$ cat config.mk
export PLATFORM = ihp-sg13g2
export DESIGN_NAME = alu_issue_ctrl
export DESIGN_NICKNAME = d
export VERILOG_FILES = /design/src/rtl/alu_pkg.sv /design/src/rtl/alu_lat_counter.sv /design/src/rtl/alu_issue_ctrl.sv
export SDC_FILE = /design/constraint.sdc
export NUM_CORES = 1
export LEC_CHECK = 0
export BUFFER_PORTS_ARGS = -buffer_cell sg13g2_buf_2
export CORE_MARGIN = 20
export CORE_UTILIZATION = 40
export DETAILED_ROUTE_END_ITERATION = 6
export HOLD_SLACK_MARGIN = 0.15
export PLACE_DENSITY = 0.74
export SLEW_MARGIN = 20
export SYNTH_ARGS = -nofsm -noshare
export SYNTH_HDL_FRONTEND = slang
export SYNTH_SLANG_ARGS = --single-unit
$ cat constraint.sdc
create_clock -name clock -period 5.97 [get_ports clock]
set_input_delay 0.8955 -clock clock [delete_from_list [all_inputs] [get_ports clock]]
set_output_delay 0.8955 -clock clock [all_outputs]
set_load 0.05 [all_outputs]
$ cat src/rtl/alu_pkg.sv
// Shared ALU opcode encodings, controller state type and opcode helpers
// used by the ALU issue controller and its latency counter.
package alu_pkg;

  localparam logic [4:0] OP_ADD   = 5'b00101;
  localparam logic [4:0] OP_SUB   = 5'b00110;
  localparam logic [4:0] OP_AND   = 5'b00111;
  localparam logic [4:0] OP_OR    = 5'b01000;
  localparam logic [4:0] OP_SHR   = 5'b01001;
  localparam logic [4:0] OP_SHL   = 5'b01010;
  localparam logic [4:0] OP_ROR   = 5'b01011;
  localparam logic [4:0] OP_ROL   = 5'b01100;
  localparam logic [4:0] OP_ADDI  = 5'b01101;
  localparam logic [4:0] OP_ANDI  = 5'b01110;
  localparam logic [4:0] OP_ORI   = 5'b01111;
  localparam logic [4:0] OP_MUL   = 5'b10000;
  localparam logic [4:0] OP_DIV   = 5'b10001;
  localparam logic [4:0] OP_NEG   = 5'b10010;
  localparam logic [4:0] OP_NOT   = 5'b10011;
  localparam logic [4:0] OP_NOP   = 5'b11110;
  localparam logic [4:0] OP_INCPC = 5'b11111;

  typedef enum logic [1:0] {
    ST_IDLE,
    ST_EXEC,
    ST_RESP
  } state_t;

  function automatic logic is_legal_op(input logic [4:0] op);
    case (op)
      OP_ADD, OP_SUB, OP_AND, OP_OR, OP_SHR, OP_SHL,
      OP_ROR, OP_ROL, OP_ADDI, OP_ANDI, OP_ORI,
      OP_MUL, OP_DIV, OP_NEG, OP_NOT, OP_NOP, OP_INCPC: return 1'b1;
      default:                                          return 1'b0;
    endcase
  endfunction

  function automatic int max_int(input int a, input int b);
    return (a > b) ? a : b;
  endfunction

endpackage

$ cat src/rtl/alu_lat_counter.sv
// Down-counter that sets the ALU hold time: loads a cycle count, decrements
// while enabled and flags the final cycle.
module alu_lat_counter #(
  parameter int W = 4
) (
  input  logic         clock,
  input  logic         reset,
  input  logic         load,
  input  logic [W-1:0] load_val,
  input  logic         dec,
  output logic         last
);

  logic [W-1:0] count;

  // NOTE: registers use non-blocking assignments so every flop samples pre-edge values.
  always_ff @(posedge clock or posedge reset) begin
    if (reset) begin
      count <= '0;
    end else if (load) begin
      count <= load_val;
    end else if (dec && count != '0) begin
      count <= count - W'(1);
    end
  end

  assign last = (count == W'(1));

endmodule

$ cat src/rtl/alu_issue_ctrl.sv
// Issues one ALU operation at a time, holds its operands for a per-opcode
// latency, then returns the captured 64-bit result over valid/ready.
// Optional macro ALU_ISSUE_BACKTOBACK_EN lets a new request be accepted on
// the same edge as the response handoff.
module alu_issue_ctrl
  import alu_pkg::*;
#(
  parameter int MUL_LAT = 4,
  parameter int DIV_LAT = 8
) (
  input  logic        clock,
  input  logic        reset,
  input  logic        req_valid,
  output logic        req_ready,
  input  logic [4:0]  req_op,
  input  logic [31:0] req_a,
  input  logic [31:0] req_b,
  output logic [31:0] alu_a,
  output logic [31:0] alu_b,
  output logic [4:0]  alu_op,
  input  logic [63:0] alu_c,
  output logic        rsp_valid,
  input  logic        rsp_ready,
  output logic [31:0] rsp_hi,
  output logic [31:0] rsp_lo,
  output logic [4:0]  rsp_op,
  output logic        rsp_illegal,
  output logic        rsp_divz,
  output logic        busy
);

  localparam int CNT_W = $clog2(max_int(MUL_LAT, DIV_LAT)) + 1;

  state_t state, state_next;

  logic        accept;
  logic        handoff;
  logic        req_legal;
  logic        req_divz;
  logic [CNT_W-1:0] load_val;
  logic        cnt_last;

  logic [4:0]  hold_op;
  logic [4:0]  hold_alu_op;
  logic [31:0] hold_a;
  logic [31:0] hold_b;
  logic        hold_illegal;
  logic        hold_divz;
  logic        issued;

  assign accept    = req_valid && req_ready;
  assign handoff   = rsp_valid && rsp_ready;
  assign rsp_valid = (state == ST_RESP);
  assign busy      = (state != ST_IDLE);

  assign req_legal = is_legal_op(req_op);
  assign req_divz  = (req_op == OP_DIV) && (req_b == 32'h0);

  always_comb begin
    load_val = CNT_W'(1);
    if (req_op == OP_MUL) begin
      load_val = CNT_W'(MUL_LAT);
    end else if (req_op == OP_DIV && !req_divz) begin
      load_val = CNT_W'(DIV_LAT);
    end
  end

  // NOTE: defaults first so every path assigns each output; no latches.
  always_comb begin
    state_next = state;
    req_ready  = 1'b0;
    case (state)
      ST_IDLE: begin
        req_ready = 1'b1;
        if (accept) state_next = ST_EXEC;
      end
      ST_EXEC: begin
        if (issued && cnt_last) state_next = ST_RESP;
      end
      ST_RESP: begin
`ifdef ALU_ISSUE_BACKTOBACK_EN
        req_ready = rsp_ready;
`endif
        if (handoff) state_next = accept ? ST_EXEC : ST_IDLE;
      end
      default: state_next = ST_IDLE;
    endcase
  end

  // The first EXEC cycle moves the held request onto the ALU; the counter
  // only runs once the operands are actually presented.
  alu_lat_counter #(.W(CNT_W)) u_lat (
    .clock    (clock),
    .reset    (reset),
    .load     (accept),
    .load_val (load_val),
    .dec      (state == ST_EXEC && issued),
    .last     (cnt_last)
  );

  always_ff @(posedge clock or posedge reset) begin
    if (reset) begin
      state        <= ST_IDLE;
      hold_op      <= 5'h0;
      hold_alu_op  <= OP_NOP;
      hold_a       <= 32'h0;
      hold_b       <= 32'h0;
      hold_illegal <= 1'b0;
      hold_divz    <= 1'b0;
      issued       <= 1'b0;
      alu_a        <= 32'h0;
      alu_b        <= 32'h0;
      alu_op       <= OP_NOP;
      rsp_hi       <= 32'h0;
      rsp_lo       <= 32'h0;
      rsp_op       <= 5'h0;
      rsp_illegal  <= 1'b0;
      rsp_divz     <= 1'b0;
    end else begin
      state <= state_next;
      if (accept) begin
        hold_op      <= req_op;
        hold_alu_op  <= (!req_legal || req_divz) ? OP_NOP : req_op;
        hold_a       <= req_a;
        hold_b       <= req_b;
        hold_illegal <= !req_legal;
        hold_divz    <= req_divz;
        issued       <= 1'b0;
      end else if (state == ST_EXEC && !issued) begin
        issued <= 1'b1;
        alu_a  <= hold_a;
        alu_b  <= hold_b;
        alu_op <= hold_alu_op;
      end else if (state == ST_EXEC && cnt_last) begin
        alu_a       <= 32'h0;
        alu_b       <= 32'h0;
        alu_op      <= OP_NOP;
        // Skipped operations report zero instead of whatever the idle ALU drives.
        {rsp_hi, rsp_lo} <= (hold_illegal || hold_divz) ? 64'h0 : alu_c;
        rsp_op      <= hold_op;
        rsp_illegal <= hold_illegal;
        rsp_divz    <= hold_divz;
      end
    end
  end

endmodule
# After elaboration in Yosys (flattened, before gate mapping)
# Memory sizes are Yosys's and may differ from the RTL's.
# Cells that the tools add are included.
[op_classes] n_eq_ne=8 reduce_logical=24 addsub=1 mux=19 n_bitwise=2
[op_table] op="two-way mux 32 bit" count=3
[op_table] op="two-way mux 64 bit" count=1
[op_table] op="logical NOT 32 bit" count=1
[op_table] op="two-way mux 4 bit" count=4
[op_table] op="two-way mux 5 bit" count=3
[op_table] op="equality test 5 bit, second input constant" count=2
[op_table] op="logical AND 1 bit" count=9
[op_table] op="nonzero test 2 bit" count=4
[op_table] op="two-way mux 2 bit" count=3
[op_table] op="one-hot mux 2 bit (3 select lines)" count=1
[op_table] op="AND reduction 3 bit" count=2
[op_table] op="equality test 4 x 1 -> 1 bit, second input constant" count=1
[op_table] op="two-way mux 1 bit" count=4
[op_table] op="inequality test 2 bit, second input constant" count=2
[op_table] op="nonzero test 4 bit" count=1
[op_table] op="subtractor 4 x 1 -> 4 bit, second input constant" count=1
[op_table] op="logical NOT 1 bit" count=3
[op_table] op="equality test 2 x 1 -> 1 bit, second input constant" count=1
[op_table] op="equality test 2 bit, second input constant" count=1
[op_table] op="logical NOT 2 bit" count=1
[op_table] op="logical OR 1 bit" count=2
[op_table] op="inequality test 2 x 1 -> 1 bit, second input constant" count=1
[op_table] op="inverter 1 bit" count=2
[op_table] op="AND reduction 2 bit" count=1
[totals] inputBits=137 out_inout_bits=143 romBits=32 mem_count=1 register_bits=223 wordCells=72
[memory_table] name="(name not given)" depth=32 width=1 rd=1 rd_ports_with_merged_regs=0 wr=0 line_no="alu_pkg.sv:30" rtl="case (op)"

# Depth between registers and ports, before layout
# Gate-level depths: netlist of the first run.
[depth] ltp_word=7 ltp_mapped=9

# Hierarchy
# Synthesis of the first run repeated with hierarchy kept, for this count alone.
[hier_totals] hier_cells=766 area_unflattened_um2=16698.9
[by_module_without_submodules] module="alu_issue_ctrl" cells_per_inst=738 seq_area_each_um2=10728.5 area_per_inst_um2=16283.4 instances=1
[by_module_without_submodules] module="alu_lat_counter" cells_per_inst=28 seq_area_each_um2=196.0 area_per_inst_um2=415.5 instances=1

# Least setup slack after synthesis of the first run
# OpenSTA, ideal clock, no wires.
[synth_timing] kind="input to register" from="input port req_b[29]" to="register hold_divz" stages=4 t_arrival_ns=1.590 required_time_ns=5.849 setup_ns=0.121 setup_slack_ns=4.260 n_path_buf=0 path_cell_list="nor4_2 -> nand4_1 -> nor4_2 -> mux2_1"
[synth_between] elab_chain_cells=2
[synth_lines] element="start, declared" line_no="alu_issue_ctrl.sv:17" rtl="input logic [31:0] req_b,"
[synth_lines] element="logical NOT 32 bit" line_no="alu_issue_ctrl.sv:57" rtl="assign req_divz = (req_op == OP_DIV) && (req_b == 32'h0);"
[synth_lines] element="logical AND 1 bit" line_no="alu_issue_ctrl.sv:57"
[synth_lines] element="end signal, assigned" line_no="alu_issue_ctrl.sv:127" rtl="hold_divz <= req_divz;"
[synth_lines] element="end, declared" line_no="alu_issue_ctrl.sv:48" rtl="logic hold_divz;"
# No other way between the ends.
# A chain may end at the register's enable or synchronous reset.

# Worst setup path in the final report of the first run
[layout_timing] from="input port req_valid" to="register hold_b[20]"
[layout_between] elab_chain_cells=1
[layout_lines] element="start, declared" line_no="alu_issue_ctrl.sv:13" rtl="input logic req_valid,"
[layout_lines] element="logical AND 1 bit" line_no="alu_issue_ctrl.sv:51" rtl="assign accept = req_valid && req_ready;"
[layout_lines] element="end signal, assigned" line_no="alu_issue_ctrl.sv:125" rtl="hold_b <= req_b;"
[layout_lines] element="end, declared" line_no="alu_issue_ctrl.sv:46" rtl="logic [31:0] hold_b;"
# No other way between the ends.

==> metrics.md, run 1 <==
| Metric | Value |
|---|---|
| Outcome | finished clean |
| Metal2 WL | 18700 µm |
| N_diodes | 0 |
| Post_cts resized | 0 |
| # Taps | 0 |
| First-pass GRT wire length | 52100 µm |
| Post-DP HPWL | 28500 µm |
| Hold Vio Cnt, Final | 0 |
| Io pins | 280 |
| Bufs and invs on worst path | 5 |
| Syn avg cell area | 21.8 µm² |
| Routed length per instance | 30.6 µm |
| Area growth, synth to finish | 24.6% |
| Crit path arrival time | 2140 ps |
| CTS clock-pin slew for the worst setup and hold paths | 30 ps |
| Clock power share | 0.183 |
| Core box area | 0.0410 mm² |
| CP Cell Sequence | buf_2 -> inv_1 -> nor2_1 -> buf_1 -> buf_1 -> buf_1 -> mux2_1 |
| Slowest-stage cell, CP | buf_1 |
| Max Fanout on Critical Path | 8 |
| Starting DRT DRC Count | 241 |
| Synth unique cells | 28 |
| Hold WC Path Type | flip-flop to flip-flop |
| Largest net degree at the start of global routing | 9 |
| Final net count | 1272 |
| Fin Setup TNS | 0 ps |
| Vias | 6501 |
| Final ANT Viol Nets | 0 |
| Initial Util | 0.410 |
| Fin crit share | 0.330 |
| Die Span Y | 245 µm |
| Cell mode on critical path | buf_1 |
| Placement Setup Slack | 3680 ps |
| Width of the die | 245 µm |
| Hold-fix buffers, CTS | 0 |
| Synth Flop Type | dfrbpq_1 |
| Remaining Overflow, GRT | 0 |
| Worst hold start | rsp_lo[7] |
| Post-synth top area share | 0.650 |
| DRC Markers | 0 |
| Post-route cell area | 0.0209 mm² |
| CTS HTree Levels | 2 |
| Register area share after synthesis | 0.650 |
| Routed wl Metal3 | 15200 µm |
| Worst r2r src | u_lat.count[2] |
| Fin. max-slew vios | 0 |
| Sw power | 1830 µW |
| Vias in the first global route | 7089 |
| Vias per std cell | 5.73 |
| Max Freq | 507 MHz |
| Die area | 0.0600 mm² |
| Area after DPL | 0.0195 mm² |
| Worst endpoint required time | 6140 ps |
| RD Place Congestion | 0.594 |
| Crit path capture type | flip-flop |
| First-pass DRT Iterations | 4 |
| Layout Skew | 6.54 ps |
| Commonest non-fill, non-tap cell in the layout | buf_2 |
| Hold WS | 279 ps |
| Pwr/cell area | 297 mW/mm² |
| Clk buf depth | 3 |
| Internal power | 4380 µW |
| Commonest cells after routing, fill and taps aside | buf_2 (279), dfrbpq_1 (223), nand2_1 (139), buf_1 (103), o21ai_1 (78) |
| Worst skew pair latency | 290 ps |
| Register bit total from synthesis | 223 |
| Max-fanout violation count | 0 |
| Largest area contributor in the netlist | dfrbpq_1 |
| Pleak | 1.40 µW |
| CP delay by family, top | buffers and inverters |
| Final min period | 1970 ps |
| Logic gate share of total power | 0.308 |
| Synth area leaders | dfrbpq_1 (65%), mux2_1 (8.2%), nand2_1 (6.0%) |
| Startpoint types | input port |
| CP max stage delay | 240 ps |
| Total track usage | 0.0750 |
| Synth warn | 1 |
| Max-slew headroom | 0.884 |
| Setup CP Type | input port to flip-flop |
| # rows | 53 |
| Flop pwr share | 0.508 |
| Net switching share of the total power | 0.295 |
| Unrepaired setup endpoints after global routing | false |
| Setup violators final | 0 |
| CTS buffer count | 33 |
| Wire length on Metal4 | 821 µm |
| Initial antenna violation count | 0 |
| Post-Synthesis Net Count | 908 |
| Tightest Pin Transition | 290 ps |
| I/O Buffers | 279 |
| Setup bufs post-CTS | 0 |
| Worst vdd ir | 4550 µV |
| Total power | 6210 µW |
| WL final | 34700 µm |
| Sink Count | 223 |
| Fraction of layout cells with a size suffix above 1 | 0.287 |
| CTS root buffer | buf_8 |
| Setup ws final | 4000 ps |
| Setup crit start | req_valid |
| Cells after Synth | 771 |
| CTS tree | done |
| Syn Std Cell Area | 0.0168 mm² |
| Max-Cap Viols | 0 |
| Number of fill cells | 2234 |
==> path summary, 6_finish.rpt <==
check	end	slack [ps]	depth (start not counted)
max in group asynchronous	alu_a[26]	4020	6
hold / removal	rsp_lo[7]	280	2
setup reg to reg	rsp_hi[9]	4020	10
setup / recovery	hold_b[20]	4000	7
hold reg to reg	rsp_lo[7]	280	2
min in group asynchronous	rsp_lo[20]	950	2
==> synth_stat cells, drive strengths merged, types with 5 or more instances <==
master  number
and2        70
a21o        75
nor2         5
buf         53
nand2      139
nor3         8
nor2b        5
o21ai       78
dfrbpq     223
nor4        11
inv          8
mux2        77
==> layout make-up <==
cell class              count  area, µm²  area share
flip-flops and latches    223      10900       0.522
clock inverters             1       5.44    0.000260
repair buffers            382       3280       0.157
multi-input cells         487       5290       0.253
inverters                   8       45.4     0.00217
clock buffers              33       1390      0.0663
==> flip-flops by register name, summed over array words and instances (netlist names) <==
| name | cells |
|---|---|
| hold_divz | 1 |
| hold_op | 5 |
| rsp_lo | 32 |
| hold_alu_op | 5 |
| alu_op | 5 |
| alu_b | 32 |
| rsp_divz | 1 |
| rsp_illegal | 1 |
| alu_a | 32 |
| rsp_op | 5 |
| hold_illegal | 1 |
| state | 2 |
| rsp_hi | 32 |
| hold_b | 32 |
| u_lat.count | 4 |
| issued | 1 |
| hold_a | 32 |
==> worst reg2reg max path, stage by stage, from the launching register on <==
cell,delay (ps)
dfrbpq_1,210
nor3_2,160
nand4_1,240
buf_1,200
buf_1,150
buf_1,130
buf_1,120
buf_1,150
buf_1,160
buf_1,160
o21ai_1,130
==> stage by stage <==
stage	cells	utilization
3_3_place_gp	1100	0.477
5_1_grt	1134	0.511
6_report	1134	0.511
4_1_cts	1134	0.511
2_1_floorplan	771	-
3_5_place_dp	1100	0.477
==> layer usage <==
layer   part of all wire  up-vias  GRT usage
Metal1                 -     3520          -
Metal2              0.54     2907      0.184
Metal3              0.44       74      0.120
Metal4             0.024        0    0.00303
Metal5                 0        -          0
==> power by group through the flow <==
| stage | combinational (µW) | sequential, µW | clock (µW) |
|---|---|---|---|
| after global routing | 2070 | 3220 | 1210 |
| after floorplan | 839 | 3720 | 0 |
| after global placement | 1900 | 3180 | 0 |
| after CTS | 1940 | 3170 | 1150 |
| final | 1910 | 3160 | 1140 |
| after detailed placement | 1930 | 3180 | 0 |
==> kinds of logic after synthesis <==
kind of cell	synth area share
mux	0.0833
compound gates	0.101
simple gates	0.130
flops	0.650
buf+inv	0.0352
(Power assumes the default switching activity.)
==> run 2, diff against run 1 <==
--- a/config.mk
+++ b/config.mk
@@ -5,6 +5,7 @@
 export SDC_FILE = /design/constraint.sdc
 export NUM_CORES = 1
 export LEC_CHECK = 0
+export ABC_AREA = 1
 export BUFFER_PORTS_ARGS = -buffer_cell sg13g2_buf_2
 export CORE_MARGIN = 20
 export CORE_UTILIZATION = 40
==> constraint.sdc (replaced) <==
create_clock -name clock -period 1.9 [get_ports clock]
set_input_delay 0.285 -clock clock [delete_from_list [all_inputs] [get_ports clock]]
set_output_delay 0.285 -clock clock [all_outputs]
set_load 0.05 [all_outputs]
==> run 2 against run 1 <==
  * Critical path type is now flip-flop to flip-flop
  * Sequential power rose to 3.1 times the previous value
  * Highest routed layer unchanged
  * Hold slack got worse by 110 ps
  * Die area grew 1.0%
==> metrics.md, run 2 <==
| Metric | Value |
|---|---|
| Commonest cells after routing, fill and taps aside | buf_2 (289), dfrbpq_1 (223), inv_1 (158), o21ai_1 (152), buf_1 (116) |
| Cells after Synth | 953 |
| Vias | 7788 |
| Sink Count | 223 |
| Reg2reg end | hold_a[15] |
| Crit path capture type | flip-flop |
| CTS HTree Levels | 2 |
| Fin Setup TNS | 0 ps |
| Post-route cell area | 0.0220 mm² |
| Slowest-stage cell, CP | dfrbpq_1 |
| Synth Flop Type | dfrbpq_1 |
| Register area share after synthesis | 0.642 |
| Post-Synthesis Net Count | 1090 |
| CP max stage delay | 210 ps |
| Die area | 0.0606 mm² |
| Hold WC Path Type | input port to flip-flop |
| Initial Util | 0.412 |
| Register bit total from synthesis | 223 |
| RD Place Congestion | 0.585 |
| Setup crit start | state[0] |
| Worst r2r src | state[0] |
| Unrepaired setup endpoints after global routing | false |
| Synth area leaders | dfrbpq_1 (64%), o21ai_1 (8.1%), inv_1 (5.1%) |
| Max Freq | 643 MHz |
| Syn avg cell area | 17.8 µm² |
| Cell mode on critical path | buf_1 |
| Starting DRT DRC Count | 382 |
| First-pass DRT Iterations | 4 |
| Remaining Overflow, GRT | 0 |
| Syn Std Cell Area | 0.0170 mm² |
| CP Cell Sequence | nor2_2 -> nand2_2 -> buf_1 -> buf_1 -> buf_1 -> buf_1 -> buf_1 -> nor2_1 -> a21oi_1 |
| Area growth, synth to finish | 29.2% |
| Commonest non-fill, non-tap cell in the layout | buf_2 |
| Synth unique cells | 26 |
| Final min period | 1550 ps |
| Largest net degree at the start of global routing | 9 |
| Fin. max-slew vios | 0 |
| Setup ws final | 345 ps |
| Post-DP HPWL | 30300 µm |
| Startpoint types | flip-flop |
| Max-slew headroom | 0.789 |
| Max Fanout on Critical Path | 8 |
| Setup bufs post-CTS | 0 |
| Worst vdd ir | 15500 µV |
| R2R cell count | 9 |
| Final net count | 1532 |
| Setup violators final | 0 |
| Worst endpoint required time | 2070 ps |
| Core box area | 0.0413 mm² |
| Clk buf depth | 3 |
| First-pass GRT wire length | 58800 µm |
| Post-synth top area share | 0.642 |
| WL final | 38900 µm |
| N_diodes | 0 |
| Layout Skew | 13.1 ps |
| I/O Buffers | 279 |
| Pleak | 1.37 µW |
| Routed length per instance | 27.9 µm |
| CTS buffer count | 33 |
| Fraction of layout cells with a size suffix above 1 | 0.240 |
| Hold Vio Cnt, Final | 0 |
| Tightest Pin Transition | 529 ps |
| Synth warn | 1 |
| Crit path arrival time | 1730 ps |
| Fin util | 0.533 |
| # rows | 53 |
| CTS tree | done |
| # Taps | 0 |
| Io pins | 280 |
| Top cells by count, synth | dfrbpq_1 (223), inv_1 (158), o21ai_1 (152) |
| Width of the die | 246 µm |
| Cell with the most instances after synthesis | dfrbpq_1 |
| Vias per std cell | 5.59 |
| Placement Setup Slack | 317 ps |
| Total track usage | 0.0827 |
| Total power | 19800 µW |
| Vias in the first global route | 8204 |
| Die Span Y | 246 µm |
| DRC Markers | 0 |
| Pwr/cell area | 899 mW/mm² |
| Setup CP Type | flip-flop to flip-flop |
| Worst skew pair latency | 300 ps |
| Fin crit share | 0.818 |
| Area after DPL | 0.0197 mm² |
| Worst setup endpoint | hold_a[15] |
| Setup slack, reg-to-reg | 350 ps |
| Largest area contributor in the netlist | dfrbpq_1 |
| CTS clock-pin slew for the worst setup and hold paths | 30 ps |
| CTS root buffer | buf_8 |
| Max-Cap Viols | 0 |
| Final ANT Viol Nets | 0 |
| Max-fanout violation count | 0 |
| Outcome | finished clean |
| Initial antenna violation count | 0 |
run 2: how the worst min path moves through the flow:
stage,start,end,slack [ps],depth (start not counted)
final,alu_c[31],rsp_lo[31],170,3
after global routing,req_a[12],hold_a[12],150,3
after CTS,alu_c[8],rsp_lo[8],150,3
after detailed placement,alu_b[30],alu_b[30],280,2
after global placement,hold_b[4],hold_b[4],280,2
after floorplan,alu_op[1],alu_op[1],270,2
run 2: metal layers:
layer / track usage / vias to the layer above / wire length, µm
Metal2: 0.200 / 3593 / 20400
Metal4: 0.000572 / 0 / 673
Metal5: 0 / - / 0
Metal1: - / 4091 / -
Metal3: 0.137 / 104 / 17800
run 2: stage by stage:
step	hold WS, ps	cells
2_1_floorplan	267	953
3_3_place_gp	277	1305
3_5_place_dp	280	1305
4_1_cts	150	1387
5_1_grt	150	1394
6_report	170	1394
run 2: where the power goes:
part / switching (µW) / internal (µW)
Sequential: 597 / 9250
Combinational: 4490 / 1830
Clock: 1280 / 2320
run 2: worst max-delay path: cells and delay by family (launching register included):
kind / cells / cell delay, ps
AO/OA/AOI/OAI: 1 / 40
flip-flops: 1 / 210
buffers and inverters: 5 / 790
AND/OR/NAND/NOR: 3 / 390
run 2: logic make-up after synthesis:
group                  share of synthesized area
AOI/OAI and AO/OA                          0.118
buffers and inverters                      0.102
DFF                                        0.642
muxes                                    0.00320
and+or+nand+nor                            0.134
run 2: area by class of cell:
type / count / area (µm²)
repair buffers: 462 / 4400
inverters: 163 / 916
multi-input cells: 512 / 4340
flip-flops and latches: 223 / 10900
clock buffers: 33 / 1390
clock inverters: 1 / 5.44
fillers: 2215 / 19300
run 2: what timing repair did:
| action | CTS | global route |
|---|---|---|
| resized for setup | 0 | 0 |
| endpoints found under the hold margin | 48 | 7 |
| hold buffers | 48 | 7 |
==> run 3, diff against run 2 <==
--- a/config.mk
+++ b/config.mk
@@ -11,7 +11,7 @@
 export CORE_UTILIZATION = 40
 export DETAILED_ROUTE_END_ITERATION = 6
 export HOLD_SLACK_MARGIN = 0.15
-export PLACE_DENSITY = 0.74
+export PLACE_DENSITY = 0.76
 export SLEW_MARGIN = 20
 export SYNTH_ARGS = -nofsm -noshare
 export SYNTH_HDL_FRONTEND = slang
==> constraint.sdc (replaced) <==
create_clock -name clock -period 1.35 [get_ports clock]
set_input_delay 0.2025 -clock clock [delete_from_list [all_inputs] [get_ports clock]]
set_output_delay 0.2025 -clock clock [all_outputs]
set_load 0.05 [all_outputs]
==> run 3 against run 2 <==
  * Register-to-register slack got worse by 250 ps
  * Non-clock buffer count rose by 93
  * Sequential power rose by 41%
  * Worst setup slack got worse by 250 ps
  * Count of clock-buffer cells in the layout did not move
  * Hold slack improved by 14 ps
  * Routed wire length rose by 11%
  * Global-route usage rose by 0.88 points
  * Flip-flop and latch count did not move
  * Clock skew fell by 1.1 ps
  * First-iteration DRC count rose by 34%
  * Sequential share of layout area fell by 3.2 points
  * Largest power group unchanged
  * Highest routed layer is now Metal5
==> metrics.md, run 3 (synthesized netlist as in run 2, its figures left out) <==
| Metric | Value |
|---|---|
| Routed length per instance | 29.0 µm |
| Setup violators final | 0 |
| Layout Skew | 12.0 ps |
| Vias per std cell | 5.77 |
| Top Usage Layer GRT | Metal2 |
| DRC Markers | 0 |
| Startpoint types | flip-flop |
| Global-route track usage on Metal4 | 0.00386 |
| Remaining Overflow, GRT | 0 |
| Multi-input gate area | 0.00434 mm² |
| Fin crit share | 0.927 |
| Hold WC Path Type | input port to flip-flop |
| CTS tree | done |
| Hold path depth | 4 |
| Die Span Y | 246 µm |
| Total track usage | 0.0915 |
| Final net count | 1625 |
| Fin util | 0.569 |
| Max-slew headroom | 0.887 |
| Starting DRT DRC Count | 512 |
| Vias in the first global route | 8623 |
| I/O Buffers | 279 |
| First-pass DRT Iterations | 5 |
| Number of fill cells | 2065 |
| Tightest Pin Transition | 283 ps |
| Initial Util | 0.412 |
| Max-Cap Viols | 0 |
| Worst endpoint required time | 1510 ps |
| Total power | 28300 µW |
| Clk buf depth | 3 |
| Die area | 0.0606 mm² |
| Post-route cell area | 0.0235 mm² |
| Core box area | 0.0413 mm² |
| Setup CP Type | flip-flop to flip-flop |
| CTS buffer count | 33 |
| RD Place Congestion | 0.590 |
| WL final | 43200 µm |
| CTS HTree Levels | 2 |
| Commonest cells after routing, fill and taps aside | buf_2 (307), dfrbpq_1 (223), inv_1 (158), o21ai_1 (152), dlygate4sd3_1 (133) |
| Max-fanout violation count | 0 |
| Io pins | 280 |
| Vias | 8577 |
| CTS clock-pin slew for the worst setup and hold paths | 30 ps |
| Commonest non-fill, non-tap cell in the layout | buf_2 |
| R2R cell count | 9 |
| # rows | 53 |
| # Taps | 0 |
| Fin. max-slew vios | 0 |
| Hold Vio Cnt, Final | 0 |
| Largest net degree at the start of global routing | 9 |
| Final min period | 1250 ps |
| Metal2 usage | 0.236 |
| First-pass GRT wire length | 64400 µm |
| Pwr/cell area | 1210 mW/mm² |
| Storage element area | 0.0109 mm² |
| CTS root buffer | buf_8 |
| Post-DP HPWL | 30700 µm |
| Max Fanout on Critical Path | 8 |
| Outcome | finished clean |
| Sink Count | 223 |
| Worst vdd ir | 24700 µV |
| Fraction of layout cells with a size suffix above 1 | 0.241 |
| Area growth, synth to finish | 38.0% |
| Pleak | 1.32 µW |
| Initial antenna violation count | 0 |
| Worst skew pair latency | 300 ps |
| Final ANT Viol Nets | 0 |
| N_diodes | 0 |
| Width of the die | 246 µm |
| Crit path capture type | flip-flop |
| Max Freq | 799 MHz |
| Crit path arrival time | 1410 ps |
| GRT Metal3 Usage | 0.137 |
| Area after DPL | 0.0199 mm² |
-- run 3: what timing repair did --
action                                  4_1_cts  5_1_grt
gates resized for setup                       0        7
hold buffers                                133        0
endpoints found under the hold margin       135        0
endpoints found under the setup margin        0       24
setup buffers                                 0        1
-- run 3: routing by layer --
metal   vias to the layer above  wire [µm]  share of wire
Metal1                     4278          -              -
Metal2                     3989      23000           0.53
Metal3                      302      18300           0.42
Metal4                        8       1860          0.043
Metal5                        -         24        0.00056
-- run 3: report_power, final --
| group | switching (µW) | total [µW] | internal (µW) |
|---|---|---|---|
| Combinational | 6490 | 9290 | 2800 |
| Clock | 1840 | 5110 | 3270 |
| Sequential | 884 | 13900 | 13000 |
-- run 3: layout make-up --
class                      count  share of cell area
inverter                     163              0.0394
clock inverter                 1            0.000232
timing repair buffer         555               0.251
clock buffer                  33              0.0591
multi-input combinational    512               0.185
sequential                   223               0.465
-- run 3: final timing paths --
kind / startpoint / endpoint / slack [ps]
worst max-delay path: u_lat.count[1] / rsp_lo[16] / 100
worst min-delay path: req_valid / state[0] / 180
worst max register to register: u_lat.count[1] / rsp_lo[16] / 100
worst min register to register: alu_b[15] / alu_b[15] / 290
max in group asynchronous: reset / rsp_hi[4] / 680
min in group asynchronous: reset / hold_b[19] / 220
-- run 3: critical path, cell delays in order, from the launching register on --
cell and delay (ps):
dfrbpq_1 190, inv_2 50, nand4_1 160, nor2_2 100, nand2_2 80, inv_4 60
buf_4 110, buf_1 160, nand3_1 130, o21ai_1 70
-- run 3: stage by stage --
stage,setup slack [ps],hold slack [ps],TNS [ps],instances
after global routing,-20.9,171,-85.8,1487
after detailed placement,98.1,281,0,1319
after CTS,89.5,169,0,1486
after global placement,143,279,0,1319
final,97.9,184,0,1487
after floorplan,182,267,0,953
